[src/rtl/hazard_stall_controller.sv]
// Central pipeline-control block for the 5-stage MIPS pipeline.
// It decides stalls, flushes and memory-wait freezes, and keeps
// saturating performance counters.
//
// Ports:
//   clock, reset       rising-edge clock, async active-high reset
//   id_*               source operands and branch/jump of ID
//   ex_*, mem_*        write/load controls and destinations of EX, MEM
//   dmem_req/ready     data-memory access handshake from MEM
//   pc_write           PC enable
//   if_id_write        IF/ID enable
//   if_id_flush        clear IF/ID to a NOP
//   id_ex_bubble       zero the ID/EX control bits
//   pipe_freeze        hold ID/EX, EX/MEM and MEM/WB
//   *_cnt              stall / flush / memory-wait cycle counters
module hazard_stall_controller #(
    parameter int REG_ADDR_W   = 5,
    parameter int CNT_W        = 16,
    parameter int BRANCH_IN_ID = 1
) (
    input  logic                  clock,
    input  logic                  reset,
    input  logic [REG_ADDR_W-1:0] id_rs,
    input  logic [REG_ADDR_W-1:0] id_rt,
    input  logic                  id_uses_rs,
    input  logic                  id_uses_rt,
    input  logic                  id_branch,
    input  logic                  id_branch_taken,
    input  logic                  id_jump,
    input  logic                  ex_regwrite,
    input  logic                  ex_memread,
    input  logic [REG_ADDR_W-1:0] ex_dest,
    input  logic                  mem_regwrite,
    input  logic                  mem_memread,
    input  logic [REG_ADDR_W-1:0] mem_dest,
    input  logic                  dmem_req,
    input  logic                  dmem_ready,
    output logic                  pc_write,
    output logic                  if_id_write,
    output logic                  if_id_flush,
    output logic                  id_ex_bubble,
    output logic                  pipe_freeze,
    output logic [CNT_W-1:0]      stall_cnt,
    output logic [CNT_W-1:0]      flush_cnt,
    output logic [CNT_W-1:0]      memwait_cnt
);

    typedef enum logic {
        RUN,
        MEM_WAIT
    } state_t;

    localparam logic             BID = (BRANCH_IN_ID != 0);
    localparam logic [CNT_W-1:0] ONE = {{(CNT_W-1){1'b0}}, 1'b1};
    localparam logic [CNT_W-1:0] MAX = {CNT_W{1'b1}};

    state_t state;
    state_t state_nxt;

    logic uses_ex;
    logic uses_mem;
    logic h1;
    logic h2;
    logic h3;
    logic hz;
    logic frz;
    logic redirect;

    // A write to $0 is discarded, so it can never be a producer.
    assign uses_ex = (ex_dest != '0) &&
                     ((id_uses_rs && id_rs == ex_dest) ||
                      (id_uses_rt && id_rt == ex_dest));
    assign uses_mem = (mem_dest != '0) &&
                      ((id_uses_rs && id_rs == mem_dest) ||
                       (id_uses_rt && id_rt == mem_dest));

    assign h1 = ex_memread && uses_ex;
    assign h2 = BID && id_branch && ex_regwrite &&
                !ex_memread && uses_ex;
    assign h3 = BID && id_branch && mem_memread && uses_mem;
    assign hz = h1 || h2 || h3;

    // mem_regwrite only matters to forwarding; loads in MEM are
    // caught through mem_memread.
    logic unused_mem_rw;
    assign unused_mem_rw = mem_regwrite;

    assign frz = !dmem_ready &&
                 ((state == MEM_WAIT) || dmem_req);

    assign redirect = (id_branch && id_branch_taken) || id_jump;

    always_comb begin
        state_nxt = state;
        unique case (state)
            RUN:      if (dmem_req && !dmem_ready) state_nxt = MEM_WAIT;
            MEM_WAIT: if (dmem_ready)              state_nxt = RUN;
        endcase
    end

    always_comb begin
        pc_write     = 1'b0;
        if_id_write  = 1'b0;
        if_id_flush  = 1'b0;
        id_ex_bubble = 1'b0;
        pipe_freeze  = 1'b0;
        if (!reset) begin
            if (frz) begin
                pipe_freeze = 1'b1;
            end else if (hz) begin
                id_ex_bubble = 1'b1;
            end else begin
                pc_write    = 1'b1;
                if_id_write = 1'b1;
                if_id_flush = redirect;
            end
        end
    end

    always_ff @(posedge clock or posedge reset) begin
        if (reset) begin
            state <= RUN;
        end else begin
            state <= state_nxt;
        end
    end

    always_ff @(posedge clock or posedge reset) begin
        if (reset) begin
            stall_cnt   <= '0;
            flush_cnt   <= '0;
            memwait_cnt <= '0;
        end else begin
            if (hz && !frz && stall_cnt != MAX)
                stall_cnt <= stall_cnt + ONE;
            if (if_id_flush && flush_cnt != MAX)
                flush_cnt <= flush_cnt + ONE;
            if (frz && memwait_cnt != MAX)
                memwait_cnt <= memwait_cnt + ONE;
        end
    end

endmodule

[config.mk]
export PLATFORM = asap7
export DESIGN_NAME = hazard_stall_controller
export DESIGN_NICKNAME = d
export VERILOG_FILES = /design/src/rtl/hazard_stall_controller.sv
export SDC_FILE = /design/constraint.sdc
export NUM_CORES = 1
export LEC_CHECK = 0
export BUFFER_PORTS_ARGS = -buffer_cell BUFx2_ASAP7_75t_R
export CAP_MARGIN = 5
export CORE_MARGIN = 1.5
export CORE_UTILIZATION = 58
export CORNER = BC
export CTS_CLUSTER_DIAMETER = 40
export CTS_CLUSTER_SIZE = 8
export DETAILED_ROUTE_END_ITERATION = 6
export GPL_ROUTABILITY_DRIVEN = 0
export GPL_TIMING_DRIVEN = 0
export PLACE_DENSITY = 0.9
export SLEW_MARGIN = 10
export SYNTH_ARGS = -nofsm -noshare
export SYNTH_HDL_FRONTEND = slang
export SYNTH_SLANG_ARGS = --single-unit
[constraint.sdc]
# times in ps, capacitances in fF
create_clock -name clock -period 1280 [get_ports clock]
set_clock_uncertainty 20 [all_clocks]
set_input_delay 384 -clock clock [delete_from_list [all_inputs] [get_ports clock]]
set_output_delay 384 -clock clock [all_outputs]
set_load 1 [all_outputs]
# Word-level counts from Yosys, hierarchy flattened
# Cells that the tools add are included.
[word_totals]
register_bits = 49
input_bits = 33
out_inout_bits = 53
elab_cells = 59
[op_classes]
addsub = 3
eq_ne = 7
mux = 14
bitwise_logic = 1
n_reduce_logical = 30
[op_table]
columns = ["operator", "count"]
rows = [
  ["16-bit by 1-bit adder with 16-bit output (second input constant)", 3],
  ["16-bit != test (second input constant)", 3],
  ["5-bit == test", 4],
  ["1-bit logical AND", 19],
  ["1-bit 2-to-1 mux", 13],
  ["5-bit nonzero test", 2],
  ["1-bit logical OR", 6],
  ["1-bit logical NOT", 3],
  ["1-bit case mux with 2 select lines", 1],
  ["1-bit inverter", 1],
]

# Logic depth before layout (Yosys ltp)
# Gate-level depths: netlist of run 1.
[depth]
word_depth = 11
depth_mapped = 8
mapped_depth_nobuf = 7

# Worst setup path before layout of run 1
# OpenSTA, ideal clock, no wires.
[synth_path]
kind = "input port to output port"
start = "input reset"
end = "output pc_write"
arrival_time_ps = 550.9
required_ps = 876.0
path_slack_ps = 325.1
cell_stages = 3
path_cell_list = "INVx1 -> AND3x1 -> BUFx2"
[synth_via]
elab_chain_len = 1
[synth_lines]
columns = ["element", "line_no", "rtl"]
rows = [
  ["start, declared", "22", "input logic reset,"],
  ["1-bit 2-to-1 mux", "--", ""],
  ["end, declared", "38", "output logic pc_write,"],
]
# No other way between the ends.

# Worst setup path in the final report of run 1
[layout_path]
start = "input ex_dest[2]"
end = "output if_id_flush"
[layout_via]
elab_chain_len = 10
[layout_lines]
columns = ["element", "line_no", "rtl"]
rows = [
  ["start, declared", "32", "input logic [REG_ADDR_W-1:0] ex_dest,"],
  ["5-bit == test (on tied branches)", "71, 72", ""],
  ["1-bit logical AND (on tied branches)", "71, 72", ""],
  ["1-bit logical OR", "71", "((id_uses_rs && id_rs == ex_dest) ||"],
  ["1-bit logical AND (*)", "70", "assign uses_ex = (ex_dest != '0) &&"],
  ["1-bit logical AND (on tied branches)", "77, 79", ""],
  ["1-bit logical OR (*) (2 in a row)", "81", "assign hz = h1 || h2 || h3;"],
  ["1-bit 2-to-1 mux (*)", "110", "end else if (hz) begin"],
  ["1-bit 2-to-1 mux (*)", "108", "if (frz) begin"],
  ["1-bit 2-to-1 mux (*)", "107", "if (!reset) begin"],
  ["end, declared", "40", "output logic if_id_flush,"],
]
# Every way passes the cells marked *; elsewhere a longest branch is shown, timed or not.

==> flow_summary_export.csv, run 1 <==
group,metric,value,unit
sta,slew_headroom,0.702,
critical_path,regToRegSetupSlack,1007,ps
sta,timing_max_transition_violations_final,0,
clocking,cts_tree,"built",
synth,synth_seq_cells,49,
critical_path,crit-reg2reg-launch,"stall_cnt[1]$_DFFE_PP0P_",
pwr,power.ir.vdd_worst,1.10,mV
status,run_status,"completed",
grt,largest_net_degree_at_the_start_of_global_routing,21,
min_path,min_from,"stall_cnt[15]$_DFFE_PP0P_",
synth,yosys.area_share.xor_xnor,0.215,
synth,ys_warn_count,1,
layout,area.growth.synth_to_final,26.8,%
clocking,cts_max_level,2,
synth,ys_seq_area_frac,0.445,
synth,synth_ff_type,"DFFASRHQNx1",
clocking,clock_tree.buffer_depth,2,
critical_path,cp-startpoint,"ex_dest[2]",
clocking,clock_tree.root_cell,"BUFx2",
synth,synthCells,274,
layout,layout.core_utilization,0.776,
floorplanning,initial_core_util,0.612,
flow_run,drv_cap,0,
drt,drtAntennaViolNets,0,
layout,fillers,340,
synth,post_synth_instance_area,41.8,um^2
synth,average_cell_area_after_synthesis,0.152,um^2
pwr,leakage,29.7,nW
grt,grt_util_all_layers,0.0770,
clocking,cts.sink_count,49,
critical_path,critical_path_arrival,564,ps
grt,grt_pass1_wl,1.36,mm
sta,timing_hold_violations_final,0,
synth,netlist-cell-type-count,30,
min_path,hold_path_depth,1,
layout,diodes,0,
place,placed_area,52.3,um^2
sta,fmaxAchievable,1.03,GHz
synth,yosys.area.top_type_share,0.445,
layout,sequential_standard_cell_area,18.6,um^2
synth,yosys.area_share.adder,0,
sta,setup-violations-final,0,
clocking,cts_hold_buf,0,
critical_path,worstSetupStartpointType,"input port",
pwr,power_per_cell_area,3640,nW/um^2
floorplanning,die-area,132,um^2
sta,min_period_over_period,0.757,
min_path,holdCritPathClass,"flop to flop",
critical_path,crit_path_end_kind,"primary output",
synth,synth_compound_gate_area_share,0.0649,
clocking,cts.repair.resized,0,
layout,final_nets,448,
place,hpwl,705,um
layout,multiInputGateArea,20.3,um^2
grt,globalRoute.totalOverflow,0,
layout,layout.cells.most_common,"BUFx2",
layout,drive_above_1_share,0.416,
floorplanning,core_area,68.2,um^2
sta,totalNegativeSetupSlack,0,ps
drt,route.detailed.drc,0,
floorplanning,dieHeight,11.5,um
sta,unrepaired_setup_endpoints_after_global_routing,"no",
critical_path,cp.required,876,ps
grt,grt_pass1_vias,2794,
floorplanning,chipWidth,11.5,um
critical_path,cp_max_fo,10,
sta,worstMarginPinSlew,95.3,ps
synth,synth.largest_area_cell,"DFFASRHQNx1",
drt,totalWireLength,833,um
synth,dominant_combinational_cell_family_by_area_after_synthesis,"XOR/XNOR gates",
floorplanning,placementRows,30,
drt,drt_pre_antenna_iters,3,
synth,async_reset_ff_frac,1.00,
clocking,cts_inserted_buffers,5,
critical_path,rr_worst_depth,7,
drt,detail_route.vias_per_cell,6.16,
floorplanning,io_pins,86,
clocking,worstSkewPairLatency,41,ps
drt,vias,2931,
sta,period_needed,968,ps
layout,postLayoutCellArea,53.0,um^2
drt,avgRoutedWirePerCell,1.75,um
synth,synth_simple_gate_area_share,0.206,
layout,layout.cells.most_common_list,"BUFx2 (91), INVx1 (54), DFFASRHQNx1 (49), TIEHIx1 (49), XNOR2x2 (44)",
drt,detailedRoute.firstIterationViolations,73,
clocking,clk_pin_slew_worst_paths,30,ps
place,port-buffer-count,84,
critical_path,criticalPathCategory,"input port to primary output",
synth,synth_area_leaders,"DFFASRHQNx1 (44%), XNOR2x2 (17%), INVx1 (5.7%), XNOR2x1 (4.6%), OR4x1 (4.4%)",
clocking,post_cts.repair.setup_buffers,0,
[layout make-up]
class	count	area share
Multi-Input combinational cell	165	0.383
Sequential cell	49	0.351
Timing Repair Buffer	86	0.126
Inverter	55	0.0457
Tie cell	49	0.0405
Tap cell	60	0.0330
Clock buffer	7	0.0116
Buffer	4	0.00854
Clock inverter	1	0.00138
[critical path, cell delays in order]
cell and delay, ps:
BUFx2 14, XNOR2x2 21, AND4x1 22, AO32x2 27, AOI221x1 44, BUFx6f 30
BUFx2 16
[metrics by stage]
step                      hold slack [ps]  worst slack, ps  cells  total power (W)
final                                21.2              312    476         0.000193
after global routing                 22.7              307    476         0.000200
after CTS                            21.8              313    476         0.000194
after detailed placement             21.5              313    468         0.000167
after global placement               20.4              272    466         0.000164
after floorplan                      18.2              325    322         0.000139
[synth_stat cells (4+ instances only)]
library cell,number
OAI21x1,8
AND3x1,7
OR2x2,4
NOR2x1,10
OR5x1,9
AND2x2,9
OR4x1,18
AND3x2,5
XNOR2x1,11
XNOR2x2,44
OR3x1,12
AND4x2,5
INVx1,54
AND4x1,5
DFFASRHQNx1,49
[layer usage]
layer	track usage	vias to the layer above	routed length, um
M1	-	1119	-
M2	0.158	1600	297
M3	0.156	174	408
M4	0.0430	38	105
M5	0.0194	0	22
M6	0	0	0
M7	0	-	0
[power breakdown]
group	total, W	internal [W]	switching (W)
clock network	0.0000284	0.0000103	0.0000181
registers	0.0000894	0.0000703	0.0000191
logic	0.0000752	0.0000432	0.0000320
total	0.000193	0.000124	0.0000691
[cells by family after synthesis]
group                     Yosys count
and+or+nand+nor                    87
buffers and inverters              59
xor gates and xnor gates           55
DFF                                49
AOI/OAI and AO/OA                  23
other                               1
[registers in the layout (all words and copies together), names as in the netlist]
signal and count:
flush_cnt 16, memwait_cnt 16, stall_cnt 16, state 1
[final timing paths]
check | end
max | if_id_flush
min | stall_cnt[15]$_DFFE_PP0P_
max reg2reg | stall_cnt[9]$_DFFE_PP0P_
min reg2reg | stall_cnt[15]$_DFFE_PP0P_
max in group asynchronous | memwait_cnt[12]$_DFFE_PP0P_
min in group asynchronous | state$_DFF_PP0_
No activity file was read; power rests on OpenSTA's default activity.
==> run 2, diff against run 1 <==
- CORE_UTILIZATION: 58 -> 54
- PLACE_DENSITY: 0.9 -> 0.85
- clock period: 1280 -> 953 ps (I/O delays scaled with it)
==> run 2 against run 1 <==
Net effect: wire length shrank 2.6%; setup slack lost 130 ps; clock power rose by 24%; die area up 5.5%; critical path type unchanged; largest power group unchanged.
==> flow_summary_export.csv, run 2 (same netlist as run 1, synthesis figures left out) <==
group,metric,value,unit
drt,wl_m4,115,um
drt,wl_m2,266,um
layout,sequential_standard_cell_area,18.6,um^2
critical_path,critical_path.max_stage_delay,44,ps
sta,fmaxAchievable,1.30,GHz
drt,totalWireLength,811,um
sta,setup-violations-final,0,
drt,m3_length,408,um
critical_path,regToRegSetupSlack,680,ps
layout,layout.cells.most_common_list,"BUFx2 (92), INVx1 (53), DFFASRHQNx1 (49), TIEHIx1 (49), XNOR2x2 (44)",
critical_path,cp_max_fo,10,
floorplanning,placementRows,32,
floorplanning,dieHeight,11.8,um
clocking,cts_hold_buf,0,
sta,period_needed,770,ps
clocking,cts.sink_count,49,
clocking,worstSkewPairLatency,42,ps
sta,unrepaired_setup_endpoints_after_global_routing,"no",
clocking,clk_pin_slew_worst_paths,31,ps
layout,layout.core_utilization,0.694,
drt,detailedRoute.firstIterationViolations,39,
min_path,holdCritPathClass,"flop to flop",
pwr,power.ir.vdd_worst,1.35,mV
floorplanning,chipWidth,11.8,um
layout,area.growth.synth_to_final,25.6,%
sta,timing_max_transition_violations_final,0,
sta,hold-worst-slack,21.6,ps
floorplanning,core_area,75.6,um^2
status,run_status,"completed",
drt,vias,2909,
sta,worstMarginPinSlew,167,ps
clocking,cts_inserted_buffers,5,
sta,slew_headroom,0.479,
sta,timing_hold_violations_final,0,
critical_path,worstPathCellList,"BUFx2, XNOR2x2, AND4x1, AO32x2, AOI221x1, BUFx6f, BUFx2",
critical_path,critical_path_arrival,464,ps
layout,fillers,408,
critical_path,critical_path_buf_inv_count,3,
grt,grt_pass1_vias,2782,
place,port-buffer-count,84,
layout,diodes,0,
layout,final_nets,446,
clocking,cts_max_level,2,
sta,totalNegativeSetupSlack,0,ps
critical_path,cp.required,647,ps
clocking,clock_tree.buffer_depth,2,
place,dpl_worst_slack,183,ps
flow_run,drv_cap,0,
drt,detail_route.vias_per_cell,6.09,
critical_path,timing.critical_path.slowest_stage_cell,"AOI221x1",
layout,layout.cells.most_common,"BUFx2",
drt,drt_pre_antenna_iters,4,
critical_path,worstSetupStartpointType,"input port",
place,hpwl,658,um
layout,drive_above_1_share,0.415,
clocking,cts_tree,"built",
layout,postLayoutCellArea,52.5,um^2
drt,avgRoutedWirePerCell,1.70,um
drt,route.detailed.drc,0,
clocking,clock_tree.root_cell,"BUFx2",
critical_path,timing.critical_path.mode_cell,"BUFx2",
grt,largest_net_degree_at_the_start_of_global_routing,52,
layout,multiInputGateArea,20.3,um^2
critical_path,critPathTopFamily,"compound AO/OA/AOI/OAI gates",
clocking,cts.repair.resized,0,
floorplanning,initial_core_util,0.553,
place,placed_area,51.9,um^2
grt,globalRoute.totalOverflow,0,
clocking,post_cts.repair.setup_buffers,0,
critical_path,criticalPathCategory,"input port to primary output",
sta,min_period_over_period,0.808,
drt,drtAntennaViolNets,0,
pwr,leakage,29.1,nW
critical_path,crit_path_end_kind,"primary output",
grt,grt_util_all_layers,0.0705,
layout,top_regs,"flush_cnt: 16 flops, memwait_cnt: 16 flops, stall_cnt: 16 flops",
sta,timing.final.ws_setup,183,ps
pwr,power_per_cell_area,4850,nW/um^2
floorplanning,die-area,139,um^2
grt,grt_pass1_wl,1.29,mm
floorplanning,io_pins,86,
run 2: metrics by stage:
step / std cells / power [W]
floorplan: 322 / 0.000187
detailed placement: 470 / 0.000223
global route: 478 / 0.000265
CTS: 478 / 0.000256
global placement: 470 / 0.000221
finish: 478 / 0.000255
run 2: worst paths after layout:
check,start,to,cells past startpoint
max,ex_dest[0],if_id_flush,7
min,stall_cnt[15]$_DFFE_PP0P_,stall_cnt[15]$_DFFE_PP0P_,1
max reg2reg,stall_cnt[1]$_DFFE_PP0P_,stall_cnt[9]$_DFFE_PP0P_,7
min reg2reg,stall_cnt[15]$_DFFE_PP0P_,stall_cnt[15]$_DFFE_PP0P_,1
max in group asynchronous,reset,flush_cnt[9]$_DFFE_PP0P_,2
min in group asynchronous,reset,memwait_cnt[5]$_DFFE_PP0P_,2
run 2: per-layer routing:
layer  vias up  global-route usage  share of wire
M4          33              0.0431           0.14
M6           0                   0              0
M2        1582               0.141           0.33
M3         180               0.147           0.50
M7           -                   0              0
M5           0              0.0131          0.025
M1        1114                   -              -
run 2: power by group:
group | leakage, nW | switching, W | internal [W] | total, W
sequential | 5.65 | 0.0000256 | 0.0000946 | 0.000120
combinational | 23.0 | 0.0000420 | 0.0000572 | 0.0000993
clock | 0.370 | 0.0000246 | 0.0000106 | 0.0000351
run 2: area by class of cell:
class                   instances  share of cell area
clock buffers                   7             0.00972
clock inverters                 1             0.00167
tie cells                      49              0.0408
plain buffers                   4             0.00861
inverters                      55              0.0464
flip-flops and latches         49               0.354
repair buffers                 84               0.117
well taps                      64              0.0356
multi-input cells             165               0.386
==> run 3, diff against run 2 <==
- CORE_UTILIZATION: 54 -> 49
- PLACE_DENSITY: 0.85 -> 0.81
- clock period: 953 -> 690 ps (I/O delays scaled with it)
==> run 3 against run 2 <==
Net effect: power up 40%; highest routed layer unchanged; combinational power up 38%; flip-flop and latch count unchanged; hold slack better by 0.064 ps; critical endpoint unchanged; cell count up 0.42%; setup slack worse by 110 ps; clock power up 53%; global-route usage down 0.19 points; first-iteration DRC count up 49%; cell area up 0.31%.
==> flow_summary_export.csv, run 3 (same netlist as run 1, synthesis figures left out) <==
group,metric,value,unit
critical_path,rr_worst_depth,7,
clocking,clk_pin_slew_worst_paths,31,ps
critical_path,endpoint_of_the_lowest_slack_register_to_register_path,"stall_cnt[9]$_DFFE_PP0P_",
critical_path,worstSetupEndpoint,"if_id_flush",
grt,globalRoute.totalOverflow,0,
clocking,post_cts.repair.setup_buffers,0,
grt,grt_util_all_layers,0.0686,
critical_path,worstSetupStartpointType,"input port",
floorplanning,core_area,81.8,um^2
sta,unrepaired_setup_endpoints_after_global_routing,"no",
layout,layout.cells.most_common_list,"BUFx2 (90), INVx1 (53), DFFASRHQNx1 (49), TIEHIx1 (49), XNOR2x2 (44)",
clocking,clock_tree.root_cell,"BUFx2",
flow_run,drv_cap,0,
sta,period_needed,614,ps
grt,largest_net_degree_at_the_start_of_global_routing,52,
place,placed_area,51.9,um^2
sta,timing_max_transition_violations_final,0,
critical_path,crit_path_end_kind,"primary output",
floorplanning,placementRows,33,
place,port-buffer-count,84,
floorplanning,io_pins,86,
clocking,cts.sink_count,49,
floorplanning,chipWidth,12.2,um
sta,worstMarginPinSlew,167,ps
grt,grt_pass1_wl,1.36,mm
drt,top_layer_used,"M5",
pwr,power_per_cell_area,6770,nW/um^2
pwr,power.ir.vdd_worst,1.78,mV
sta,timing_hold_violations_final,0,
layout,top_regs,"flush_cnt: 16 flops, memwait_cnt: 16 flops, stall_cnt: 16 flops",
sta,slew_headroom,0.479,
sta,setup-violations-final,0,
critical_path,cp_max_fo,10,
sta,totalNegativeSetupSlack,0,ps
drt,m3_length,400,um
clocking,cts_hold_buf,0,
clocking,cts_max_level,2,
pwr,leakage,29.2,nW
layout,final_nets,446,
floorplanning,initial_core_util,0.511,
layout,layout.cells.most_common,"BUFx2",
drt,detailedRoute.firstIterationViolations,58,
status,run_status,"completed",
critical_path,criticalPathCategory,"input port to primary output",
layout,drive_above_1_share,0.415,
layout,diodes,0,
drt,vias,2937,
layout,area.growth.synth_to_final,26.0,%
drt,detail_route.vias_per_cell,6.12,
critical_path,cp.required,463,ps
critical_path,critical_path_arrival,387,ps
sta,min_period_over_period,0.890,
drt,avgRoutedWirePerCell,1.73,um
floorplanning,dieHeight,12.2,um
clocking,cts_tree,"built",
sta,fmaxAchievable,1.63,GHz
drt,drt_pre_antenna_iters,2,
min_path,holdCritPathClass,"flop to flop",
drt,route.detailed.drc,0,
drt,drtAntennaViolNets,0,
critical_path,cp-startpoint,"ex_dest[2]",
place,hpwl,684,um
sta,hold-worst-slack,21.7,ps
clocking,worstSkewPairLatency,42,ps
drt,wl_m2,293,um
clocking,cts.repair.resized,0,
layout,postLayoutCellArea,52.6,um^2
clocking,cts_inserted_buffers,5,
critical_path,regToRegSetupSlack,414,ps
grt,grt_pass1_vias,2864,
drt,wl_m4,108,um
floorplanning,die-area,150,um^2
critical_path,crit-reg2reg-launch,"stall_cnt[1]$_DFFE_PP0P_",
drt,totalWireLength,829,um
clocking,clock_tree.buffer_depth,2,
## run 3: cell count changes in the layout (fill, tap and decap cells not counted), sizes merged
cell,before,now
INV,56,57
BUF,95,94
## run 3: how the worst min path moves through the flow
stage,startpoint,to,slack (ps),cells past startpoint
after floorplan,stall_cnt[15]$_DFFE_PP0P_,stall_cnt[15]$_DFFE_PP0P_,18,1
after global placement,stall_cnt[15]$_DFFE_PP0P_,stall_cnt[15]$_DFFE_PP0P_,20,1
after detailed placement,stall_cnt[15]$_DFFE_PP0P_,stall_cnt[15]$_DFFE_PP0P_,21,1
after CTS,stall_cnt[15]$_DFFE_PP0P_,stall_cnt[15]$_DFFE_PP0P_,21,1
after global routing,stall_cnt[15]$_DFFE_PP0P_,stall_cnt[15]$_DFFE_PP0P_,23,1
final,stall_cnt[15]$_DFFE_PP0P_,stall_cnt[15]$_DFFE_PP0P_,22,1
## run 3: power by group
part	internal (W)	switching [W]	leakage (nW)
Clock	0.0000183	0.0000352	0.484
Sequential	0.000131	0.0000349	5.65
Combinational	0.0000790	0.0000580	23.0
Total	0.000228	0.000128	29.2
## run 3: cell type report
type / count / area, um^2
clock inverter: 2 / 0.160
tap: 66 / 1.92
inverter: 55 / 2.43
multi-input combinational: 165 / 20.3
fill: 458 / 29.2
timing repair buffer: 84 / 6.12
clock buffer: 6 / 0.539
buffer: 4 / 0.452
sequential: 49 / 18.6
tie: 49 / 2.14
## run 3: layer usage
metal | up-vias | global-route usage
M4 | 38 | 0.0410
M1 | 1115 | -
M2 | 1601 | 0.137
M7 | - | 0
M5 | 0 | 0.0192
M3 | 183 | 0.139
M6 | 0 | 0
## run 3: worst max-delay path, stage by stage
cell,delay [ps]
BUFx2,14
XNOR2x2,22
AND4x1,21
AO32x2,27
AOI221x1,45
BUFx6f,31
BUFx2,16
## run 3: per-stage QoR
stage               std cells  total power [W]  setup slack (ps)   util
finish                    480         0.000356              75.8  0.643
global route              480         0.000372              70.0  0.643
CTS                       480         0.000359              76.4  0.643
detailed placement        472         0.000307              76.6  0.635
global placement          472         0.000305              33.0  0.635
floorplan                 322         0.000259              89.1      -
